`config.mk`:
```
export PLATFORM = asap7
export DESIGN_NAME = multi_watchdog
export DESIGN_NICKNAME = d
export VERILOG_FILES = /design/src/rtl/watchdog_pkg.sv /design/src/rtl/watchdog_channel.sv /design/src/rtl/multi_watchdog.sv
export SDC_FILE = /design/constraint.sdc
export NUM_CORES = 1
export LEC_CHECK = 0
export BUFFER_PORTS_ARGS = -buffer_cell BUFx2_ASAP7_75t_R
export CAP_MARGIN = 15
export CORE_MARGIN = 2.5
export CORE_UTILIZATION = 30
export CORNER = TC
export DETAILED_ROUTE_END_ITERATION = 6
export SLEW_MARGIN = 20
export SYNTH_ARGS = -nofsm -noshare
export SYNTH_HDL_FRONTEND = slang
export SYNTH_HIERARCHICAL = 1
export SYNTH_MINIMUM_KEEP_SIZE = 0
export SYNTH_SLANG_ARGS = --single-unit
```
`constraint.sdc`:
```
# times in ps, capacitances in fF
create_clock -name ipClk -period 1070 [get_ports ipClk]
set_input_delay 321 -clock ipClk [delete_from_list [all_inputs] [get_ports ipClk]]
set_output_delay 321 -clock ipClk [all_outputs]
set_load 2 [all_outputs]
```
`src/rtl/watchdog_pkg.sv`:
```
// Shared types and helpers for the multi-channel windowed watchdog.
// Channel FSM states and the ms-to-cycles conversion used at elaboration.
package watchdog_pkg;

  typedef enum logic [1:0] {
    DISABLED,
    WINDOW,
    OPEN,
    EXPIRED
  } wd_state_e;

  // Computed in 64 bits: the default 50 MHz * 100 ms product overflows 32 bits.
  function automatic int ms_to_cycles(input longint freq, input longint ms);
    return int'((freq * ms) / 64'd1000);
  endfunction

endpackage

```
`src/rtl/watchdog_channel.sv`:
```
// One watchdog channel: kick pipeline, saturating down-counter and window FSM.
// Raises a sticky (or kick-cleared) timeout flag and an early-kick flag.
module watchdog_channel
  import watchdog_pkg::*;
#(
  parameter int T             = 10,
  parameter int W             = 0,
  parameter int EdgeSensitive = 1,
  parameter int Sticky        = 1
) (
  input  logic clk,
  input  logic reset,
  input  logic enable,
  input  logic kick_in,
  input  logic clear,
  output logic timeout,
  output logic early
);

  localparam int N = (T > 1) ? $clog2(T) : 1;
  localparam logic [N-1:0] RELOAD  = N'(T - 1);
  localparam logic [N-1:0] WIN_END = N'(T - 1 - W);

  wd_state_e      state_q, state_d;
  logic [N-1:0]   count_q, count_d;
  logic [N-1:0]   count_dec;
  logic [1:0]     kick_q;
  logic           kick;
  logic           timeout_d, early_d;
  logic           timeout_set, early_set, valid_kick, flag_drop;

  assign kick      = (EdgeSensitive != 0) ? (kick_q[0] & ~kick_q[1]) : kick_q[0];
  assign count_dec = count_q - N'(1);

  // NOTE: sequential state uses non-blocking assignments so every register
  // samples the pre-edge values, independent of statement order.
  always_ff @(posedge clk) begin
    if (reset) begin
      state_q <= DISABLED;
      count_q <= RELOAD;
      kick_q  <= 2'b00;
      timeout <= 1'b0;
      early   <= 1'b0;
    end else begin
      state_q <= state_d;
      count_q <= count_d;
      kick_q  <= {kick_q[0], kick_in};
      timeout <= timeout_d;
      early   <= early_d;
    end
  end

  // NOTE: every output of a combinational block gets a default first, so no
  // path through the case statement can infer a latch.
  always_comb begin
    state_d = state_q;
    count_d = count_q;
    if (!enable) begin
      state_d = DISABLED;
      count_d = RELOAD;
    end else begin
      case (state_q)
        DISABLED: begin
          state_d = OPEN;
          count_d = RELOAD;
        end
        WINDOW: begin
          if (kick) begin
            count_d = RELOAD;
          end else begin
            count_d = count_dec;
            if (count_dec == WIN_END) state_d = OPEN;
          end
        end
        OPEN: begin
          if (kick) begin
            count_d = RELOAD;
            state_d = (W > 0) ? WINDOW : OPEN;
          end else if (count_q == '0) begin
            state_d = EXPIRED;
          end else begin
            count_d = count_dec;
          end
        end
        EXPIRED: begin
          if (kick) begin
            count_d = RELOAD;
            state_d = OPEN;
          end
        end
        default: begin
          state_d = DISABLED;
          count_d = RELOAD;
        end
      endcase
    end
  end

  // Set events beat clears; a kick coinciding with Count==0 suppresses the timeout.
  always_comb begin
    timeout_set = enable && (state_q == OPEN) && (count_q == '0) && !kick;
    early_set   = enable && (state_q == WINDOW) && kick;
    valid_kick  = enable && kick && ((state_q == OPEN) || (state_q == EXPIRED));
    flag_drop   = clear || ((Sticky == 0) && valid_kick);
    timeout_d   = timeout_set | (timeout & ~flag_drop);
    early_d     = early_set | (early & ~flag_drop);
  end

endmodule

```
`src/rtl/multi_watchdog.sv`:
```
// Multi-channel windowed watchdog: one watchdog_channel per kick source.
// opError summarises every channel's timeout and early flags for the reset sequencer.
module multi_watchdog
  import watchdog_pkg::*;
#(
  parameter int Clk_Frequency = 50000000,
  parameter int Timeout_ms    = 100,
  parameter int Window_ms     = 0,
  parameter int Channels      = 4,
  parameter int EdgeSensitive = 1,
  parameter int Sticky        = 1
) (
  input  logic                ipClk,
  input  logic                Reset,
  input  logic [Channels-1:0] ipEnable,
  input  logic [Channels-1:0] ipKick,
  input  logic                ipClear,
  output logic [Channels-1:0] opTimeout,
  output logic [Channels-1:0] opEarly,
  output logic                opError
);

  localparam int T = ms_to_cycles(Clk_Frequency, Timeout_ms);
  localparam int W = ms_to_cycles(Clk_Frequency, Window_ms);

  if (T < 2) begin : g_bad_timeout
    $error("multi_watchdog: timeout must be at least 2 cycles");
  end
  if (W >= T) begin : g_bad_window
    $error("multi_watchdog: early window must be shorter than the timeout");
  end
  if ((Channels < 1) || (Channels > 32)) begin : g_bad_channels
    $error("multi_watchdog: Channels must be in 1..32");
  end

  for (genvar i = 0; i < Channels; i++) begin : g_ch
    watchdog_channel #(
      .T             (T),
      .W             (W),
      .EdgeSensitive (EdgeSensitive),
      .Sticky        (Sticky)
    ) u_ch (
      .clk     (ipClk),
      .reset   (Reset),
      .enable  (ipEnable[i]),
      .kick_in (ipKick[i]),
      .clear   (ipClear),
      .timeout (opTimeout[i]),
      .early   (opEarly[i])
    );
  end

  assign opError = (|opTimeout) | (|opEarly);

endmodule
```
==> run metrics, run 1 <==
Layout fillers roughly 1,500; number of hold violations in the final report 0; Wirelength per Cell about 2.1 um; Worst Hold End g_ch[1].u_ch/kick_q[1]$_SDFF_PP0_; Async SR Flop Fraction 0; Peak VDD IR slightly above 1000 uV; post-synth cell types 38; Post-Syn Instances roughly 800; R2R Setup Slk 671 ps; cts bufs inserted 17; core area 334.1 um2; Worst Path Required 749 ps; Clock Power Share 0.522; die area 553.0 um2; sequential area share after synthesis 0.3289; hold bufs inserted after CTS 0; GRT overflow 0; outcome finished clean; Fin Setup TNS 0 ps; post-CTS setup buffers 0; Final min period between 500 and 600 ps; DR iter-0 viols 146; CTS sink cnt between 100 and 150; Worst EP arrival 273 ps; Synth Area per Inst 0.1282 um2; Final Max Tran Viols 0; net count reported at finish 814; first-pass GRT wire length 3268 um; Critical Path Max Stage Delay 54 ps; CP startpoint kind flop; HP Class flop to flop; post-route ant nets 0; Tcrit/Tclk final 0.5552; pin count of the biggest net entering global routing 23; #FFs+latches synth 116; clk_skew 5.903 ps; hold_sp g_ch[1].u_ch/kick_q[0]$_SDFF_PP0_; Seq pwr share 0.437; slowest stage cell, crit path DFFHQNx1; CTS max path bufs 2; Die Y-Extent ~24 um; GPL Wtd Cong 0.5422; I/O pins 20; CP bufs+invs 2; r2r startpoint g_ch[3].u_ch/count_q[0]$_SDFFE_PP1P_; RSZ-0062 raised after global routing no; Worst Reg2Reg Path Length in Cells 6; Setup crit end kind output pin; top cells by area, synth DFFHQNx1 33%, AO21x1 5.5%, AND4x1 5.4%; power density over the cells 2711 mW/mm2; share of post-route cells with drive strength above 1 0.2708; H-tree Lvls 4; Synth Flop Type DFFHQNx1; area share of the largest cell type after synthesis 0.3289; vias in the first global route 6,585; crit-path max FO 2; Area Overhead vs Synth 7.075%; syn nets slightly above 800; Comb power frac 0.041; worst slew pin tran 165.6 ps; critical path's top delay family simple AND/OR/NAND/NOR gates; Internal Power roughly 0.23 mW; hold path depth 1; top cells by count, synth 116 x DFFHQNx1, 72 x INVx1, 65 x AO21x1; HPWL after detailed placement 1474 um; Fmax 1683 MHz; CP Class flop to output pin; P_leak between 100 and 150 nW; Sw Share 0.2387; cell taking the most area after synthesis DFFHQNx1; final setup fails 0; Initial Util 0.3078; Worst R2R End g_ch[3].u_ch/count_q[4]$_SDFFE_PP1P_; Cell Chain, Critical Path INVx1 > OR4x1 > OR5x1 > BUFx2; Clock Latency Late Sink 84 ps; diode count 0; Post-route DRC 0; GRT Util Overall 0.04376; Pre-antenna DRT Iters 4; cts repair resizes 0; DIE WIDTH 23.52 um; Post-Route WL between 2000 and 2500 um; clock transition at the registers of the reported paths 15 ps; max-cap violations 0; clock root buffer BUFx4; yosys warns 36; port bufs 19; DR vias/cell 7.602; top-count cell post-synth DFFHQNx1; DR vias 7,222; Mapped Area 102.8 um2; cell row count 67; Max-slew headroom 0.4824; Total Power 0.2985 mW; switching power 0.07127 mW; CTS tree done
-- state kept, by name, summed over array words and instances, names as in the netlist --
register / cells
g_ch.u_ch/count_q: 92
g_ch.u_ch/kick_q: 8
g_ch.u_ch/state_q: 8
g_ch.u_ch/early: 4
g_ch.u_ch/timeout: 4
-- kinds of logic (layout without fill, tap and decap cells) --
kind of cell	after synthesis	after routing	share of synthesized area
DFF	116	116	0.3289
xor gates and xnor gates	50	50	0.07896
and+or+nand+nor	317	317	0.3051
AOI/OAI and AO/OA	210	210	0.2219
buffers and inverters	109	123	0.06521
-- cell type report --
class,instances,area (um2),area share
Clock buffer,20,4.447,0.04038
Inverter,72,3.149,0.02860
Sequential cell,116,33.83,0.3072
Clock inverter,12,1.094,0.009930
Tap cell,134,3.907,0.03548
Multi-Input combinational cell,577,62.31,0.5659
Timing Repair Buffer,19,1.385,0.01258
-- how the worst max path moves through the flow --
stage,start,end,slack (ps),cells past startpoint
after detailed placement,Reset,g_ch[1].u_ch/count_q[6]$_SDFFE_PP0P_,490,6
after CTS,g_ch[0].u_ch/timeout$_SDFF_PP0_,opError,466,4
final,g_ch[1].u_ch/timeout$_SDFF_PP0_,opError,476,4
after global placement,Reset,g_ch[2].u_ch/count_q[6]$_SDFFE_PP0P_,495,6
after global routing,g_ch[0].u_ch/timeout$_SDFF_PP0_,opError,462,4
after floorplan,g_ch[1].u_ch/timeout$_SDFF_PP0_,opError,589,3
-- through the flow --
| step | setup slack, ps | area, um2 | instances | util | hold slack [ps] |
|---|---|---|---|---|---|
| after global routing | 461.6 | 110.1 | 950 | 0.3296 | 51.60 |
| after global placement | 495.3 | 104.6 | 918 | 0.3130 | 54.31 |
| final | 475.9 | 110.1 | 950 | 0.3296 | 50.36 |
| after detailed placement | 490.5 | 104.6 | 918 | 0.3130 | 54.73 |
| after floorplan | 589.5 | 102.8 | 802 | - | 51.86 |
| after CTS | 466.3 | 110.1 | 950 | 0.3296 | 50.00 |
-- cells in the final DEF, fill, tap and decap left out, types with 4 or more instances in the layout --
master	instances
AND2x2	44
AND3x1	51
AND4x1	54
AND5x1	9
AND5x2	7
AO21x1	65
AO32x1	9
AOI211x1	4
AOI21x1	41
AOI22x1	9
BUFx10	17
BUFx2	19
DFFHQNx1	116
INVx1	72
INVx3	6
NAND2x1	45
NAND3x1	4
NOR2x1	27
OA211x2	18
OA21x2	34
OAI21x1	18
OAI22x1	6
OR2x2	11
OR3x1	29
OR4x1	21
OR5x1	4
XNOR2x1	6
XNOR2x2	29
XOR2x2	14
-- worst register-to-register path, stage by stage, from the launching register on --
cell and delay [ps]:
DFFHQNx1 73, AND5x2 60, AND4x2 71, AOI21x1 39
OR2x2 64, OA211x2 56, OR3x1 30
-- power by group through the flow --
stage          registers [mW]  logic (mW)  clock network [mW]
6_report                0.130      0.0124               0.156
5_1_grt                 0.130      0.0131               0.162
4_1_cts                 0.130      0.0125               0.157
3_5_place_dp            0.134      0.0125                   0
3_3_place_gp            0.134      0.0124                   0
2_1_floorplan           0.134      0.0109                   0
-- metal layers --
layer | part of all wire | GRT usage | up-vias | routed length, um
M1 | - | - | 2879 | -
M2 | 0.44 | 0.1056 | 4061 | 904
M3 | 0.48 | 0.08463 | 250 | 973
M4 | 0.064 | 0.01275 | 32 | 130
M5 | 0.012 | 0.008840 | 0 | 24
M6 | 0 | 0 | 0 | 0
M7 | 0 | 0 | - | 0
(Power assumes the default switching activity.)
==> run 2: changes to the inputs <==
==> constraint.sdc (replaced) <==
# times in ps, capacitances in fF
create_clock -name ipClk -period 620 [get_ports ipClk]
set_input_delay 186 -clock ipClk [delete_from_list [all_inputs] [get_ports ipClk]]
set_output_delay 186 -clock ipClk [all_outputs]
set_load 2 [all_outputs]
==> run metrics, run 2 (synthesized netlist as in run 1, its figures left out) <==
GRT overflow 0 (unchanged); die area 553.0 um2 (unchanged); Worst Path Required 434 ps (-315 ps); GRT Util Overall 0.04347 (-0.0002890); crit-path max FO 2 (unchanged); Layout fillers 1,487 (-2.6%); Max-slew headroom 0.4897 (+0.007261); Pre-antenna DRT Iters 4 (unchanged); most frequent cells in the layout 116 x DFFHQNx1, 72 x INVx1, 65 x AO21x1; I/O pins 20 (unchanged); cts bufs inserted 17 (unchanged); Post-route DRC 0 (unchanged); CTS max path bufs 2 (unchanged); r2r startpoint g_ch[3].u_ch/count_q[0]$_SDFFE_PP1P_; worst slew pin tran 163.3 ps (-2.323 ps); Total Power 0.5342 mW (+79%); P_leak 104.3 nW (+0.66%); Area Overhead vs Synth 7.670%; M2 WL 890 um (-1.5%); Tcrit/Tclk final 0.7422; Fmax 2173 MHz; hold_sp g_ch[2].u_ch/kick_q[0]$_SDFF_PP0_; first-pass GRT wire length 3233 um (-1.1%); Worst EP arrival 274 ps (about the same); cell row count 67 (unchanged); M3 Routed Length 967 um (-0.62%); CP Class flop to output pin; post-route ant nets 0 (unchanged); final instance area 110.7 um2 (+0.56%); clock transition at the registers of the reported paths 15 ps (about the same); clock root buffer BUFx4; Placed Instance Area 104.6 um2 (unchanged); final setup fails 0 (unchanged); RSZ-0062 raised after global routing no; port bufs 19 (unchanged); hold bufs inserted after CTS 0 (unchanged); Largest regs g_ch.u_ch/count_q: 92 flops, g_ch.u_ch/kick_q: 8 flops, g_ch.u_ch/state_q: 8 flops; DR iter-0 viols 154 (+5.5%); Crit. Startpoint g_ch[0].u_ch/timeout$_SDFF_PP0_; Initial Util 0.3078 (unchanged); number of flip-flops in the largest register 92 (unchanged); Non-Filler Instances 950 (unchanged); uppermost layer routed M5; Final Max Tran Viols 0 (unchanged); Die Y-Extent 23.52 um (unchanged); Post-Route WL 2026 um (-0.30%); power density over the cells 4824 mW/mm2 (+78%); diode count 0 (unchanged); GPL Wtd Cong 0.5420 (about the same); DR vias/cell 7.685 (+1.1%); number of hold violations in the final report 0 (unchanged); vias in the first global route 6,514 (-1.1%); Wirelength per Cell 2.133 um (-0.30%); DR vias 7,301 (+1.1%); Fin Setup TNS 0 ps (unchanged); max-cap violations 0 (unchanged); Final min period around 460 ps; clk_skew 6.247 ps (+0.3440 ps); HP Class flop to flop; Setup crit end kind output pin; Clock Latency Late Sink 85 ps (about the same); post-CTS setup buffers 0 (unchanged); hold slack 52.41 ps (+2.043 ps); share of post-route cells with drive strength above 1 0.2708 (unchanged); # placed instances 918 (unchanged); HPWL after detailed placement 1467 um (-0.45%); cts repair resizes 0 (unchanged); CTS tree done; H-tree Lvls 4 (unchanged); Reg with most FFs g_ch.u_ch/count_q; net count reported at finish 814 (unchanged); most common cell after layout, fill and taps aside DFFHQNx1; Peak VDD IR 1799 uV (+74%); pin count of the biggest net entering global routing 23 (unchanged); CP startpoint kind flop; M4 routed WL 148 um (+14%); DIE WIDTH 23.52 um (unchanged); CTS sink cnt 116 (unchanged); core area 334.1 um2 (unchanged); outcome finished clean
run 2: changes by cell type in the layout (fill, tap and decap cells not counted):
| cell | change |
|---|---|
| INVx3 | -2 |
| CKINVDCx5p33 | +1 |
| INVx6 | -1 |
| BUFx4f | +1 |
| BUFx24 | +1 |
run 2: path summary, 6_finish.rpt:
check,end,slack [ps],cells after the start
worst min-delay path,g_ch[2].u_ch/kick_q[1]$_SDFF_PP0_,52,1
worst max-delay path,opError,160,4
worst max register to register,g_ch[3].u_ch/count_q[4]$_SDFFE_PP1P_,220,6
worst min register to register,g_ch[2].u_ch/kick_q[1]$_SDFF_PP0_,52,1
run 2: final cells by class:
class / instances / area [um2] / area share
clock inverter: 10 / 1.152 / 0.01040
inverter: 72 / 3.149 / 0.02844
timing repair buffer: 19 / 1.385 / 0.01251
tap: 134 / 3.907 / 0.03529
clock buffer: 22 / 5.001 / 0.04516
multi-input combinational: 577 / 62.31 / 0.5627
sequential: 116 / 33.83 / 0.3055
run 2: stage by stage:
step / util / setup WS (ps)
global placement: 0.3130 / 180.1
finish: 0.3315 / 159.8
detailed placement: 0.3130 / 174.6
CTS: 0.3315 / 150.8
floorplan: - / 260.0
global route: 0.3315 / 145.1
run 2: metal layers:
metal,up-vias,global-route usage
M6,0,0
M4,29,0.01344
M7,-,0
M2,4090,0.1070
M5,0,0.008769
M1,2878,-
M3,304,0.08172
run 2: where the power goes:
part	leakage [nW]	switching, mW	internal (mW)	total (mW)
combinational	70.4	0.0136	0.00764	0.0213
sequential	25.1	0.00181	0.223	0.225
clock	8.76	0.109	0.179	0.288
total	104	0.124	0.410	0.534
run 2: critical path, cell delays in order (launching register included):
cell	delay, ps
DFFHQNx1	55
INVx1	18
OR4x1	39
OR5x1	53
BUFx2	27
==> run 3: changes to the inputs <==
--- a/config.mk
+++ b/config.mk
@@ -5,6 +5,7 @@
 export SDC_FILE = /design/constraint.sdc
 export NUM_CORES = 1
 export LEC_CHECK = 0
+export ABC_AREA = 1
 export BUFFER_PORTS_ARGS = -buffer_cell BUFx2_ASAP7_75t_R
 export CAP_MARGIN = 15
 export CORE_MARGIN = 2.5
==> constraint.sdc (replaced) <==
# times in ps, capacitances in fF
create_clock -name ipClk -period 390 [get_ports ipClk]
set_input_delay 117 -clock ipClk [delete_from_list [all_inputs] [get_ports ipClk]]
set_output_delay 117 -clock ipClk [all_outputs]
set_load 2 [all_outputs]
==> run metrics, run 3 <==
outcome finished clean; Area Overhead vs Synth 9.742%; Pre-antenna DRT Iters 4 (unchanged); top cells by count, synth 211 x NAND2x1, 168 x NOR2x1, 148 x INVx1; power density over the cells 6439 mW/mm2 (+33%); Post-Route WL 2690 um (+33%); Post-route DRC 0 (unchanged); end-of-flow core utilization 0.3343 (+0.002809); I/O pins 20 (unchanged); Worst R2R End g_ch[1].u_ch/count_q[15]$_SDFFE_PP0P_; post-synth cell types 33 (-13%); Cell Chain, Critical Path NAND2x1 > NOR2x1 > NAND2x1 > NOR2x2 > NAND3x2 > OR2x6 > AND2x4 > BUFx3 > AND3x1 > OA21x2; Post-Syn Instances 1,196 (+49%); R2R Setup Slk 22 ps (-198 ps); top cells by area, synth DFFHQNx1 24%, NAND2x1 13%, NOR2x1 11%; core area 458.4 um2 (+37%); CTS tree done; clock transition at the registers of the reported paths 12 ps (-3 ps); Initial Util 0.3046 (-0.003252); Top cell by count, worst path NAND2x1; sequential area share after synthesis 0.2422 (-0.08664); DIE WIDTH 26.57 um (+13%); cell row count 79 (+18%); pin count of the biggest net entering global routing 23 (unchanged); RSZ-0062 raised after global routing no; Wirelength per Cell 1.900 um (-11%); syn nets 1,207 (+48%); M3 Use GR 0.09602 (+0.01430); Final min period 368.3 ps; Peak VDD IR 4380 uV (+140%); vias in the first global route 8,842 (+36%); GRT overflow 0 (unchanged); hold_sp ipKick[0]; HPWL after detailed placement 2126 um (+45%); cts bufs inserted 17 (unchanged); GRT Util Overall 0.04704 (+0.003569); top-count cell post-synth NAND2x1; cts repair resizes 0 (unchanged); DR iter-0 viols 122 (-21%); hold slack 51.30 ps (-1.111 ps); most common cell after layout, fill and taps aside NAND2x1; post-route ant nets 0 (unchanged); area share of the largest cell type after synthesis 0.2422 (-0.08664); Setup crit end kind flop; Async SR Flop Fraction 0 (unchanged); CP startpoint kind flop; slowest stage cell, crit path DFFHQNx1; Synth Flop Type DFFHQNx1; Tcrit/Tclk final 0.9444; Critical Path Max Stage Delay 64 ps (+10 ps); Worst Path Required 459 ps (+25 ps); CTS sink cnt 116 (unchanged); #FFs+latches synth 116 (unchanged); GR peak layer M2; Mapped Area 139.6 um2 (+36%); final setup fails 0 (unchanged); max-cap violations 0 (unchanged); Die Y-Extent 26.57 um (+13%); hold bufs inserted after CTS 0 (unchanged); H-tree Lvls 4 (unchanged); diode count 0 (unchanged); HP Class input port to flop; Worst Hold End g_ch[0].u_ch/kick_q[0]$_SDFF_PP0_; CTS max path bufs 2 (unchanged); clock root buffer BUFx8; Fin Setup TNS 0 ps (unchanged); Worst EP arrival 437 ps (+163 ps); M2 global-route usage 0.1086 (+0.001548); Reg with most FFs g_ch.u_ch/count_q; die area 706.2 um2 (+28%); GPL Wtd Cong 0.5787 (+6.8%); port bufs 19 (unchanged); Synth Area per Inst 0.1168 um2 (-9.0%); first-pass GRT wire length 4331 um (+34%); Final Max Tran Viols 0 (unchanged); clk_skew 17.59 ps (+11.34 ps); most frequent cells in the layout 211 x NAND2x1, 168 x NOR2x1, 148 x INVx1; grt M4 use 0.01159 (-0.001858); Clock Latency Late Sink 88 ps (+3 ps); DR vias 9,277 (+27%); yosys warns 36 (unchanged); Largest regs g_ch.u_ch/count_q: 92 flops, g_ch.u_ch/kick_q: 8 flops, g_ch.u_ch/state_q: 8 flops; number of hold violations in the final report 0 (unchanged); number of flip-flops in the largest register 92 (unchanged); DR vias/cell 6.552 (-15%); post-CTS setup buffers 0 (unchanged); Max-slew headroom 0.6883 (+0.1986); Worst Reg2Reg Path Length in Cells 10 (+4); net count reported at finish 1,256 (+54%); Fmax 2715 MHz; crit-path max FO 14 (+12); share of post-route cells with drive strength above 1 0.2345 (-0.03633); r2r startpoint g_ch[1].u_ch/count_q[9]$_SDFFE_PP1P_; CP Class flop to flop; hold path depth 2 (+1); cell taking the most area after synthesis DFFHQNx1; worst slew pin tran 99.73 ps (-63.57 ps); P_leak 150.0 nW (+44%)
==> run 3: changes by cell type in the layout (fill, tap and decap cells not counted), sizes merged, moves of 17 or more <==
cell,delta
BUF,+56
AO22,+21
XOR2,+25
AND4,-51
INV,+79
NOR2,+150
OAI21,+31
NAND2,+182
NOR3,+17
OR4,-18
NAND3,+47
==> run 3: worst max-delay path by stage <==
stage                                            endpoint  slack (ps)                            startpoint
floorplan           g_ch[0].u_ch/count_q[10]$_SDFFE_PP0P_          56  g_ch[0].u_ch/count_q[2]$_SDFFE_PP1P_
global placement     g_ch[2].u_ch/count_q[7]$_SDFFE_PP0P_          33  g_ch[2].u_ch/count_q[9]$_SDFFE_PP1P_
detailed placement   g_ch[2].u_ch/count_q[7]$_SDFFE_PP0P_          24  g_ch[2].u_ch/count_q[9]$_SDFFE_PP1P_
CTS                 g_ch[1].u_ch/count_q[21]$_SDFFE_PP0P_          27  g_ch[1].u_ch/count_q[9]$_SDFFE_PP1P_
global route        g_ch[1].u_ch/count_q[20]$_SDFFE_PP0P_           9  g_ch[1].u_ch/count_q[9]$_SDFFE_PP1P_
finish              g_ch[1].u_ch/count_q[15]$_SDFFE_PP0P_          22  g_ch[1].u_ch/count_q[9]$_SDFFE_PP1P_
==> run 3: final cells by class <==
class / instances / area (um2)
clock buffer: 24 / 6.853
clock inverter: 8 / 0.6998
fill: 2109 / 305.2
inverter: 152 / 6.751
multi-input combinational: 885 / 94.33
sequential: 116 / 33.83
tap: 158 / 4.607
timing repair buffer: 73 / 6.167
==> run 3: cells by family after synthesis <==
| family | share of synthesized area |
|---|---|
| XOR/XNOR | 0.07236 |
| AND/OR/NAND/NOR | 0.4340 |
| buffers and inverters | 0.08218 |
| AO/OA/AOI/OAI | 0.1693 |
| flip-flops | 0.2422 |
==> run 3: critical path: cells and delay by family (launching register included) <==
family	cells	cell delay, ps
and+or+nand+nor	8	222
DFF	1	64
AOI/OAI and AO/OA	1	22
buffers and inverters	1	34
==> run 3: metrics by stage <==
step / cell area, um2 / instances / setup WS, ps / power, mW
2_1_floorplan: 139.6 / 1196 / 55.90 / 0.4151
3_3_place_gp: 145.7 / 1384 / 32.67 / 0.4259
3_5_place_dp: 145.7 / 1384 / 24.26 / 0.4263
4_1_cts: 153.2 / 1416 / 27.31 / 0.9945
5_1_grt: 153.2 / 1416 / 9.361 / 1.012
6_report: 153.2 / 1416 / 21.69 / 0.9867
==> run 3: metal layers <==
| metal | share of wire | routed length (um) | up-vias |
|---|---|---|---|
| M5 | 0.015 | 41 | 0 |
| M7 | 0 | 0 | - |
| M1 | - | - | 3904 |
| M3 | 0.50 | 1336 | 255 |
| M2 | 0.44 | 1175 | 5085 |
| M6 | 0 | 0 | 0 |
| M4 | 0.051 | 137 | 33 |
==> run 3: where the power goes <==
group / total (mW) / internal [mW] / switching [mW]
Combinational: 0.0548 / 0.0183 / 0.0363
Clock: 0.570 / 0.382 / 0.189
Sequential: 0.362 / 0.359 / 0.00315
